File: config.mk
export PLATFORM = asap7
export DESIGN_NAME = mux_sel_sequencer
export DESIGN_NICKNAME = d
export VERILOG_FILES = /design/src/rtl/mux_pkg.sv /design/src/rtl/mux_sel_sequencer_bit_timer.sv /design/src/rtl/mux_sel_sequencer.sv
export SDC_FILE = /design/constraint.sdc
export NUM_CORES = 1
export LEC_CHECK = 0
export BUFFER_PORTS_ARGS = -buffer_cell BUFx4_ASAP7_75t_R
export CAP_MARGIN = 20
export CORE_AREA = 1 1 6.5 6.7
export CORNER = TC
export DETAILED_ROUTE_END_ITERATION = 8
export DIE_AREA = 0 0 7.5 7.7
export PLACE_DENSITY = 0.82
export SLEW_MARGIN = 15
export SYNTH_ARGS = -nofsm -noshare
export SYNTH_HDL_FRONTEND = slang
export SYNTH_SLANG_ARGS = --single-unit
export TNS_END_PERCENT = 30
File: constraint.sdc
# times in ps, capacitances in fF
create_clock -name clk -period 680 [get_ports clk]
set_input_delay 170 -clock clk [delete_from_list [all_inputs] [get_ports clk]]
set_output_delay 170 -clock clk [all_outputs]
set_load 0.5 [all_outputs]
File: src/rtl/mux_pkg.sv
// Shared types and constants for the mux select sequencer.
package mux_pkg;

   localparam int unsigned SEL_W  = 3;
   localparam int unsigned DATA_W = 8;

   typedef enum logic {
      ST_IDLE  = 1'b0,
      ST_SHIFT = 1'b1
   } state_e;

   // First select position of a word for the given bit order.
   function automatic logic [SEL_W-1:0] sel_first(input logic msb_first);
      return msb_first ? 3'd7 : 3'd0;
   endfunction

   // Final select position of a word for the given bit order.
   function automatic logic [SEL_W-1:0] sel_last(input logic msb_first);
      return msb_first ? 3'd0 : 3'd7;
   endfunction

endpackage

File: src/rtl/mux_sel_sequencer_bit_timer.sv
// Loadable down-counter timing how long each select value is held.
module bit_timer #(
   parameter int unsigned            CNT_W  = 8,
   parameter logic [CNT_W-1:0]       RELOAD = '0
) (
   input  logic clk,
   input  logic rst,
   input  logic load,
   input  logic clr,
   output logic tc
);

   localparam logic [CNT_W-1:0] ONE = CNT_W'(1);

   logic [CNT_W-1:0] cnt_q, cnt_d;

   // Next count: clear wins over reload; otherwise count down and rest at zero.
   always_comb begin
      cnt_d = cnt_q;
      if (clr) begin
         cnt_d = '0;
      end else if (load) begin
         cnt_d = RELOAD;
      end else if (cnt_q != '0) begin
         cnt_d = cnt_q - ONE;
      end
   end

   // Counter register with synchronous reset.
   always_ff @(posedge clk) begin
      if (rst) begin
         cnt_q <= '0;
      end else begin
         cnt_q <= cnt_d;
      end
   end

   assign tc = (cnt_q == '0);

endmodule

File: src/rtl/mux_sel_sequencer.sv
// Parallel-to-serial driver for an 8:1 bit-select mux: holds a word on I
// and walks S through all positions, BIT_CYCLES clocks per position.
module mux_sel_sequencer
   import mux_pkg::*;
#(
   parameter int unsigned BIT_CYCLES = 4,
   parameter int unsigned MSB_FIRST  = 0,
   parameter int unsigned CNT_W      = 8
) (
   input  logic              clk,
   input  logic              rst,
   input  logic [DATA_W-1:0] load_data,
   input  logic              load_valid,
   output logic              load_ready,
   input  logic              abort,
   output logic [DATA_W-1:0] I,
   output logic [SEL_W-1:0]  S,
   output logic              bit_valid,
   output logic              last_bit,
   output logic              busy,
   output logic              done
);

   localparam logic [SEL_W-1:0] SEL_FIRST = sel_first(MSB_FIRST != 0);
   localparam logic [SEL_W-1:0] SEL_LAST  = sel_last(MSB_FIRST != 0);
   localparam logic [SEL_W-1:0] SEL_ONE   = SEL_W'(1);
   localparam logic [CNT_W-1:0] RELOAD    = CNT_W'(BIT_CYCLES - 1);

   state_e            state_q, state_d;
   logic [DATA_W-1:0] i_q, i_d;
   logic [SEL_W-1:0]  s_q, s_d, s_step;
   logic              bit_valid_q, bit_valid_d;
   logic              last_bit_q, last_bit_d;
   logic              busy_q, busy_d;
   logic              done_q, done_d;
   logic              timer_load, timer_clr, tc;

   bit_timer #(
      .CNT_W  (CNT_W),
      .RELOAD (RELOAD)
   ) u_bit_timer (
      .clk  (clk),
      .rst  (rst),
      .load (timer_load),
      .clr  (timer_clr),
      .tc   (tc)
   );

   assign load_ready = (state_q == ST_IDLE) & ~rst;

   // Next-state and next-output logic for the IDLE/SHIFT sequencer.
   always_comb begin
      state_d     = state_q;
      i_d         = i_q;
      s_d         = s_q;
      bit_valid_d = bit_valid_q;
      last_bit_d  = last_bit_q;
      busy_d      = busy_q;
      done_d      = 1'b0;
      timer_load  = 1'b0;
      timer_clr   = 1'b0;
      s_step      = (MSB_FIRST != 0) ? (s_q - SEL_ONE) : (s_q + SEL_ONE);

      case (state_q)
         ST_IDLE: begin
            // abort is ignored here, so a coincident load is still taken
            if (load_valid && load_ready) begin
               state_d     = ST_SHIFT;
               i_d         = load_data;
               s_d         = SEL_FIRST;
               bit_valid_d = 1'b1;
               last_bit_d  = (SEL_FIRST == SEL_LAST);
               busy_d      = 1'b1;
               timer_load  = 1'b1;
            end
         end
         ST_SHIFT: begin
            if (abort) begin
               state_d     = ST_IDLE;
               s_d         = '0;
               bit_valid_d = 1'b0;
               last_bit_d  = 1'b0;
               busy_d      = 1'b0;
               timer_clr   = 1'b1;
            end else if (tc) begin
               if (s_q == SEL_LAST) begin
                  state_d     = ST_IDLE;
                  s_d         = '0;
                  bit_valid_d = 1'b0;
                  last_bit_d  = 1'b0;
                  busy_d      = 1'b0;
                  done_d      = 1'b1;
                  timer_clr   = 1'b1;
               end else begin
                  s_d        = s_step;
                  last_bit_d = (s_step == SEL_LAST);
                  timer_load = 1'b1;
               end
            end
         end
         default: begin
            state_d = ST_IDLE;
         end
      endcase
   end

   // State and registered outputs, synchronous reset.
   always_ff @(posedge clk) begin
      if (rst) begin
         state_q     <= ST_IDLE;
         i_q         <= '0;
         s_q         <= '0;
         bit_valid_q <= 1'b0;
         last_bit_q  <= 1'b0;
         busy_q      <= 1'b0;
         done_q      <= 1'b0;
      end else begin
         state_q     <= state_d;
         i_q         <= i_d;
         s_q         <= s_d;
         bit_valid_q <= bit_valid_d;
         last_bit_q  <= last_bit_d;
         busy_q      <= busy_d;
         done_q      <= done_d;
      end
   end

   assign I         = i_q;
   assign S         = s_q;
   assign bit_valid = bit_valid_q;
   assign last_bit  = last_bit_q;
   assign busy      = busy_q;
   assign done      = done_q;

endmodule

==> metrics.md, run 1 <==
| Metric | Value |
|---|---|
| Antenna-violating nets left | `0` |
| Reg2reg end | `u_bit_timer.cnt_q[0]` |
| Main area contributors after synthesis | `DFFHQNx1 41%, OA21x2 9.3%, INVx1 5.8%, OAI21x1 5.7%, AOI211x1 4.2%` |
| Slew headroom | `68.71%` |
| Largest net degree at the start of global routing | `22` |
| Sum of negative setup slack | `0 ps` |
| Simple-gate share of the synthesized area | `18.55%` |
| Layout area overhead | `21.20%` |
| Leakage | `17.41 nW` |
| Post-route cell area | `20.00 um^2` |
| DIE WIDTH | `7.500 um` |
| Xor/xnor cell area share of the yosys netlist | `0.9717%` |
| Share of the yosys chip area belonging to registers | `40.64%` |
| Startpoint Class | `primary input` |
| Total wire length | `267 um` |
| Clk sink count | `23` |
| Core area | `29.45 um^2` |
| Reg2reg path depth | `4` |
| Ant diodes | `0` |
| Vias in the first global route | `1061` |
| Avg Cell Area, Syn | `0.1320 um^2` |
| Mapped Area | `16.51 um^2` |
| RePlAce Congestion | `0.4925` |
| Internal Power | `87.04 uW` |
| Synth Net Count | `137` |
| Least-Margin Pin Slew | `100.1 ps` |
| Drc violations | `0` |
| Cells after Synth | `125` |
| Hold_buf cts | `0` |
| Switching Fraction | `33.98%` |
| Final setup viols | `0` |
| Crit-path cells | `BUFx4, INVx1, AND2x2, BUFx4` |
| I/O pins | `28` |
| Share of post-route cells with drive strength above 1 | `43.33%` |
| GRT Util Overall | `5.812%` |
| # nets final | `163` |
| Register Area | `6.707 um^2` |
| Final hold vios | `0` |
| Worst-Skew Late Latency | `47 ps` |
| Distinct cells, synth | `31` |
| Drt via density | `5.458` |
| CTS Buffer Depth | `2` |
| Critical Path RT | `510 ps` |
| Critical setup path kind | `in2out` |
| Row cnt | `20` |
| Filler cells | `155` |
| Wire length per cell | `1.405 um` |
| CP peak stage delay | `36 ps` |
| Fin cells | `190` |
| Final Max Slew Viols | `0` |
| Maximum VDD drop | `3.461 mV` |
| Total CTS buffers | `3` |
| MaxCap Viol Count | `0` |
| Post-synthesis adder-cell area fraction | `0%` |
| First-pass DRT Iterations | `2` |
| Final Critical Period | `456.8 ps` |
| Root buffer cell | `BUFx2` |
| Share of the synthesized area in the top cell type | `40.64%` |
| Arr. time, crit path | `287 ps` |
| 1st-iter DRT viols | `17` |
| Crit end category | `output pin` |
| Most frequent cells in the layout | `27 x BUFx4, 23 x DFFHQNx1, 22 x INVx1, 15 x OA21x2, 8 x OAI21x1` |
| Synth area leader | `DFFHQNx1` |
| Power Density | `6592 mW/mm^2` |
| Die height | `7.700 um` |
| Overflow after GRT | `0` |
| Most common cell after layout, fill and taps aside | `BUFx4` |
| Sw power | `44.80 uW` |
| Compound-cell area share of the yosys netlist | `29.24%` |
| Fin crit share | `67.18%` |
| IO Port Bufs | `27` |
| Initial Util | `56.04%` |
| Crit path to | `load_ready` |
| R2R Path Start | `state_q` |
| Reg power frac | `44.4%` |
| Setup bufs post-CTS | `0` |
| F_max | `2.189 GHz` |
| Clk slew on worst S/H paths | `36 ps` |
| CP max stage cell | `BUFx4` |
| RSZ-0062 raised after global routing | `false` |
| Clk_skew | `4.570 ps` |
| TritonCTS clock tree | `built` |
| Status | `finished clean` |
| CP dominant cell by count | `BUFx4` |
| Die ar. | `57.75 um^2` |
| First-pass GRT wire length | `449 um` |
| Hpwl dp | `216.8 um` |
| Gate power share | `42.6%` |
| R2r setup slk | `410 ps` |
| Hold slack final | `58.91 ps` |
| Yosys reg bits | `23` |
| Critical path startpoint | `rst` |
| Post-CTS sizing | `0` |
| Area after DPL | `19.71 um^2` |
| Clock power share | `13.1%` |
| Footprint of the multi-input gates | `8.048 um^2` |
| Ys Warns | `1` |
| Vias | `1037` |
| Worst-path maximum fanout | `16` |
| HP Class | `reg2reg` |
| Placed instance count | `186` |
| Largest family of logic cells by synthesized area | `compound AO/OA/AOI/OAI gates` |
| Final Util | `67.92%` |
| H-tree levels | `1` |
==> layer usage <==
layer	track usage (%)	vias up	wire, um
M1	-	467	-
M2	13.14	530	122
M3	12.05	32	126
M4	1.555	8	12
M5	1.333	0	5
M6	0	0	0
M7	0	-	0
==> registers in the layout, indices dropped and copies added, names as in the netlist <==
register           cells
busy                   1
state_q                1
last_bit               1
S                      3
u_bit_timer.cnt_q      8
done                   1
I                      8
==> critical path: cells and delay by family <==
kind          cells  cell delay [ps]
buf+inv           3               88
simple gates      1               27
==> cell usage after synthesis (all sizes together) <==
| library cell | number |
|---|---|
| AND2 | 6 |
| AND3 | 5 |
| AND4 | 2 |
| AND5 | 2 |
| AO21 | 5 |
| AO221 | 2 |
| AO31 | 1 |
| AOI21 | 2 |
| AOI211 | 4 |
| AOI221 | 1 |
| BUF | 6 |
| DFFHQN | 23 |
| INV | 23 |
| NAND2 | 3 |
| NOR2 | 7 |
| OA21 | 15 |
| OA211 | 2 |
| OAI21 | 8 |
| OR2 | 3 |
| OR3 | 4 |
| XOR2 | 1 |
==> logic make-up after synthesis <==
group | Yosys count
AO/OA/AOI/OAI | 40
flip-flops | 23
XOR/XNOR | 1
buffers and inverters | 29
AND/OR/NAND/NOR | 32
==> final cells by class <==
cell class / instances / share of cell area [%]
multi-input combinational: 73 / 40.23
clock buffer: 4 / 1.458
inverter: 23 / 5.175
sequential: 23 / 33.53
tap: 40 / 5.831
timing repair buffer: 27 / 13.78
==> worst min path at each step <==
stage,from,end,cells past startpoint
4_1_cts,busy,busy,1
3_3_place_gp,busy,busy,1
6_report,busy,busy,1
3_5_place_dp,busy,busy,1
2_1_floorplan,busy,busy,1
5_1_grt,busy,busy,1
==> power by group through the flow <==
stage	logic, mW	clock network, mW	registers (mW)
3_5_place_dp	0.0563	0	0.0604
5_1_grt	0.0591	0.0183	0.0590
2_1_floorplan	0.0488	0	0.0591
6_report	0.0561	0.0172	0.0585
4_1_cts	0.0565	0.0175	0.0585
3_3_place_gp	0.0551	0	0.0602
==> metrics by stage <==
| step | total power, mW | worst slack [ps] |
|---|---|---|
| finish | 0.1319 | 223.2 |
| global route | 0.1364 | 219.7 |
| global placement | 0.1152 | 226.0 |
| detailed placement | 0.1167 | 224.4 |
| CTS | 0.1326 | 224.4 |
| floorplan | 0.1079 | 276.9 |
No activity file was read; power rests on OpenSTA's default activity.
==> run 2: changes to the inputs <==
- ABC_AREA: unset -> 1
- CORE_AREA: 1 1 6.5 6.7 -> 1 1 7.1 7.3
- DIE_AREA: 0 0 7.5 7.7 -> 0 0 8.1 8.3
- PLACE_DENSITY: 0.82 -> 0.75
- clock period: 680 -> 400 ps (I/O delays scaled with it)
==> run 2 against run 1 <==
  * Hold slack better by 6.8 ps
  * Register-to-register slack worse by 260 ps
  * Power up 100%
  * Die area up 16%
  * Non-clock buffer count unchanged
  * Critical path depth down 1
  * Design area up 5.4%
  * Largest cell class unchanged
  * Final cell count up 8.4%
  * Synthesized cell count up 8.0%
  * Critical endpoint unchanged
==> metrics.md, run 2 <==
| Metric | Value |
|---|---|
| Synth Net Count | `147` |
| Top post-synthesis cells by count | `23 x DFFHQNx1, 20 x INVx1, 16 x NAND2x1, 13 x AO21x1, 11 x AND3x1` |
| MaxCap Viol Count | `0` |
| Most frequent cell after synthesis | `DFFHQNx1` |
| Mapped Area | `17.47 um^2` |
| Die ar. | `67.23 um^2` |
| Slew headroom | `66.89%` |
| Largest net degree at the start of global routing | `14` |
| I/O pins | `28` |
| Core area | `37.56 um^2` |
| Reg2reg path depth | `6` |
| GRT Util Overall | `5.191%` |
| Leakage | `18.16 nW` |
| Drc violations | `0` |
| Ys Warns | `1` |
| TritonCTS clock tree | `built` |
| Ant diodes | `0` |
| Worst Hold Depth | `3` |
| Critical Path RT | `300 ps` |
| DIE WIDTH | `8.100 um` |
| Worst-path maximum fanout | `3` |
| Distinct cells, synth | `26` |
| Main area contributors after synthesis | `DFFHQNx1 38%, NAND2x1 8.0%, AO21x1 6.5%, AND3x1 5.5%, NOR3x1 5.5%` |
| Most frequent cells in the layout | `27 x BUFx4, 23 x DFFHQNx1, 20 x INVx1, 16 x NAND2x1, 13 x AO21x1` |
| 1st-iter DRT viols | `27` |
| Initial Util | `46.51%` |
| Final Critical Period | `289.3 ps` |
| CP top delay family | `flip-flops` |
| Clk slew on worst S/H paths | `37 ps` |
| Total CTS buffers | `3` |
| Routed wl M3 | `123 um` |
| Hold_buf cts | `0` |
| Hold path start | `busy` |
| Startpoint Class | `flop` |
| IO Port Bufs | `27` |
| Die height | `8.300 um` |
| Hpwl dp | `227.1 um` |
| Sum of negative setup slack | `0 ps` |
| Least-Margin Pin Slew | `106.0 ps` |
| Arr. time, crit path | `189 ps` |
| Status | `finished clean` |
| # nets final | `173` |
| Post-CTS sizing | `0` |
| RePlAce Congestion | `0.4911` |
| Share of the yosys chip area belonging to registers | `38.40%` |
| Cells after Synth | `135` |
| Avg Cell Area, Syn | `0.1294 um^2` |
| Post-route cell area | `21.08 um^2` |
| Fin crit share | `72.33%` |
| Final setup viols | `0` |
| First-pass GRT wire length | `450 um` |
| Total wire length | `267 um` |
| CTS Buffer Depth | `2` |
| M2 wire length | `111 um` |
| Clk_skew | `5.301 ps` |
| CP peak stage delay | `64 ps` |
| Most common cell after layout, fill and taps aside | `BUFx4` |
| Top Metal Used | `M5` |
| Crit end category | `output pin` |
| Row cnt | `23` |
| Share of the synthesized area in the top cell type | `38.40%` |
| Yosys reg bits | `23` |
| End of the worst hold path | `busy` |
| Filler cells | `199` |
| Vias in the first global route | `1088` |
| Synth area leader | `DFFHQNx1` |
| F_max | `3.456 GHz` |
| Antenna-violating nets left | `0` |
| Root buffer cell | `BUFx2` |
| Final hold vios | `0` |
| R2R Path Start | `u_bit_timer.cnt_q[0]` |
| Worst Path Buf+Inv | `2` |
| Maximum VDD drop | `4.099 mV` |
| CP max stage cell | `DFFHQNx1` |
| RSZ-0062 raised after global routing | `false` |
| Clk sink count | `23` |
| Final Max Slew Viols | `0` |
| HP Class | `reg2reg` |
| Crit-path cells | `INVx1, NOR2x1, BUFx4` |
| Drt via density | `5.277` |
| R2r setup slk | `147 ps` |
| Worst-Skew Late Latency | `49 ps` |
| Reg2reg end | `u_bit_timer.cnt_q[0]` |
| Vias | `1087` |
| Layout area overhead | `20.70%` |
| M4 wire len | `23 um` |
| Share of post-route cells with drive strength above 1 | `30.00%` |
| Wire length per cell | `1.296 um` |
| H-tree levels | `1` |
| Critical setup path kind | `reg2out` |
| Area after DPL | `20.66 um^2` |
| Setup bufs post-CTS | `0` |
| Top_reg_cell synth | `DFFHQNx1` |
| Ys async rst share | `0%` |
| Power Density | `12770 mW/mm^2` |
| First-pass DRT Iterations | `2` |
| Overflow after GRT | `0` |
[run 2: cell types whose count changed in the layout (fill, tap and decap cells not counted), sizes merged, moves of 3 or more]
cell	before	now
XOR2	1	4
OAI21	8	4
NAND2	3	19
AND3	5	11
AND2	6	3
AOI21	2	8
OA21	15	0
AO21	5	13
AOI211	4	0
NOR3	0	6
OR3	4	1
[run 2: through the flow]
step / total power [mW] / util [%] / std cells / hold WS, ps / worst slack [ps]
final: 0.2693 / 56.13 / 206 / 65.69 / 110.7
after global routing: 0.2780 / 56.13 / 206 / 69.82 / 103.1
after CTS: 0.2704 / 56.13 / 206 / 67.28 / 108.9
after detailed placement: 0.2342 / 55.01 / 202 / 68.51 / 69.12
after global placement: 0.2321 / 55.01 / 202 / 66.87 / 75.06
after floorplan: 0.2198 / - / 135 / 63.93 / 131.4
[run 2: where the power goes]
part	internal [mW]	switching [mW]
logic	0.0592	0.0712
registers	0.0903	0.0101
clock network	0.0182	0.0203
[run 2: cells by family after synthesis]
logic type / count (synthesis) / synth area share [%]
buffers and inverters: 30 / 12.10
DFF: 23 / 38.40
and+or+nand+nor: 52 / 30.38
AOI/OAI and AO/OA: 25 / 14.52
xor gates and xnor gates: 5 / 4.591
[run 2: routing by layer]
layer	up-vias	global-route usage (%)
M7	-	0
M1	471	-
M3	51	10.15
M5	0	2.168
M2	553	11.39
M6	0	0
M4	12	1.707
[run 2: how the worst max path moves through the flow]
stage / cells past startpoint / endpoint / start / slack, ps
after floorplan: 9 / state_q / rst / 131
after global placement: 7 / u_bit_timer.cnt_q[1] / rst / 75
after detailed placement: 7 / u_bit_timer.cnt_q[1] / rst / 69
after CTS: 3 / load_ready / state_q / 109
after global routing: 3 / load_ready / state_q / 103
final: 3 / load_ready / state_q / 111
[run 2: area by class of cell]
| class | instances | area [um^2] | area share [%] |
|---|---|---|---|
| well taps | 46 | 1.341 | 6.362 |
| repair buffers | 27 | 2.756 | 13.07 |
| clock buffers | 4 | 0.4228 | 2.006 |
| inverters | 24 | 1.210 | 5.740 |
| flip-flops and latches | 23 | 6.707 | 31.81 |
| multi-input cells | 82 | 8.646 | 41.01 |
[run 2: tightest hold or removal path, delay by kind of cell, from the launching register on]
kind | cells | cell delay (ps)
compound gates | 2 | 18
buf+inv | 1 | 14
flops | 1 | 53
==> run 3: changes to the inputs <==
- CORE_AREA: 1 1 7.1 7.3 -> 1 1 6.8 7
- DIE_AREA: 0 0 8.1 8.3 -> 0 0 7.8 8
- PLACE_DENSITY: 0.75 -> 0.78
- clock period: 400 -> 270 ps (I/O delays scaled with it)
==> run 3 against run 2 <==
  * Die area shrank 7.2%
  * Critical path depth did not move
  * Non-clock buffer count grew 3
  * Setup slack lost 98 ps
  * Core utilization grew 8.9 points
  * Largest cell class unchanged
  * Power rose by 45%
==> metrics.md, run 3 (synthesis gave the netlist of run 2 again) <==
| Metric | Value |
|---|---|
| RSZ-0062 raised after global routing | `false` |
| 1st-iter DRT viols | `9` |
| Fin crit share | `95.45%` |
| CP peak stage delay | `65 ps` |
| Clk slew on worst S/H paths | `37 ps` |
| Vias in the first global route | `1094` |
| Pwr Total | `391.0 uW` |
| CP max stage cell | `DFFHQNx1` |
| Worst-Skew Late Latency | `48 ps` |
| Worst Path Buf+Inv | `2` |
| Maximum VDD drop | `12.39 mV` |
| Hold path start | `load_data[0]` |
| Clock power share | `11.3%` |
| Total CTS buffers | `3` |
| Switching Fraction | `38.43%` |
| Leakage | `18.26 nW` |
| R2r setup slk | `30 ps` |
| Critical path startpoint | `state_q` |
| Filler cells | `190` |
| Sw power | `150.3 uW` |
| Final Util | `65.00%` |
| First-pass DRT Iterations | `2` |
| Layout area overhead | `20.78%` |
| F_max | `3.880 GHz` |
| H-tree levels | `1` |
| MaxCap Viol Count | `0` |
| Root buffer cell | `BUFx2` |
| Startpoint Class | `flop` |
| R2R Path Start | `u_bit_timer.cnt_q[0]` |
| Drt via density | `5.459` |
| Arr. time, crit path | `190 ps` |
| Worst-path maximum fanout | `3` |
| Setup bufs post-CTS | `0` |
| CTS Buffer Depth | `2` |
| Top Metal Used | `M5` |
| Fin cells | `205` |
| Power Density | `18530 mW/mm^2` |
| Internal Power | `240.7 uW` |
| Die ar. | `62.40 um^2` |
| DIE WIDTH | `7.800 um` |
| First-pass GRT wire length | `461 um` |
| Drc violations | `0` |
| Share of post-route cells with drive strength above 1 | `31.29%` |
| Most frequent cells in the layout | `27 x BUFx4, 23 x DFFHQNx1, 20 x INVx1, 16 x NAND2x1, 13 x AO21x1` |
| Overflow after GRT | `0` |
| RePlAce Congestion | `0.4798` |
| Final hold vios | `0` |
| GRT Util Overall | `5.740%` |
| Critical setup path kind | `reg2out` |
| Row cnt | `21` |
| Placed instance count | `201` |
| Gate power share | `50.7%` |
| Clk sink count | `23` |
| Reg power frac | `37.9%` |
| Wire length per cell | `1.341 um` |
| Core area | `32.46 um^2` |
| Antenna-violating nets left | `0` |
| Crit-path cells | `INVx1, NOR2x1, BUFx4` |
| Hpwl dp | `229.7 um` |
| Ant diodes | `0` |
| Die height | `8 um` |
| Most common cell after layout, fill and taps aside | `BUFx4` |
| Initial Util | `53.82%` |
| M2 wire length | `110 um` |
| Largest net degree at the start of global routing | `13` |
| Critical Path RT | `203 ps` |
| Status | `finished clean` |
| Hold_buf cts | `0` |
| CP top delay family | `flip-flops` |
| IO Port Bufs | `27` |
| Post-CTS sizing | `0` |
| # nets final | `176` |
| Vias | `1119` |
| Clk_skew | `3.906 ps` |
| Crit end category | `output pin` |
| Hold slack final | `42.13 ps` |
| Routed wl M3 | `127 um` |
| Total wire length | `275 um` |
| Final setup viols | `0` |
| Sum of negative setup slack | `0 ps` |
| Final Max Slew Viols | `0` |
| Final Critical Period | `257.7 ps` |
| Slew headroom | `66.15%` |
| I/O pins | `28` |
| HP Class | `in2reg` |
| Least-Margin Pin Slew | `108.3 ps` |
| TritonCTS clock tree | `built` |
| M4 wire len | `30 um` |
## run 3: layout make-up
| cell class | instances | area [um^2] | area share, % |
|---|---|---|---|
| clock buffer | 4 | 0.2916 | 1.382 |
| inverter | 24 | 1.210 | 5.736 |
| multi-input combinational | 82 | 8.646 | 40.98 |
| sequential | 23 | 6.707 | 31.79 |
| tap | 42 | 1.225 | 5.805 |
| timing repair buffer | 30 | 3.018 | 14.31 |
## run 3: power by group through the flow
stage / combinational (mW) / clock [mW] / sequential [mW]
after floorplan: 0.173 / 0 / 0.152
after global placement: 0.196 / 0 / 0.153
after detailed placement: 0.199 / 0 / 0.154
after CTS: 0.200 / 0.0451 / 0.149
after global routing: 0.207 / 0.0473 / 0.149
final: 0.198 / 0.0442 / 0.148
## run 3: metrics by stage
stage                     area, um^2  setup slack (ps)
after floorplan                17.47             33.87
after global placement         20.81             20.80
after detailed placement       20.81             17.66
after CTS                      21.10             12.43
after global routing           21.10             4.156
final                          21.10             12.29
## run 3: final timing paths
kind | end | cells past startpoint
max reg2reg | u_bit_timer.cnt_q[0] | 6
min reg2reg | busy | 3
max | load_ready | 3
min | I[0] | 2
## run 3: per-layer routing
metal	vias to the layer above	track usage, %
M1	477	-
M2	582	13.65
M3	50	10.69
M4	10	1.897
M5	0	2.053
M6	0	0
M7	-	0
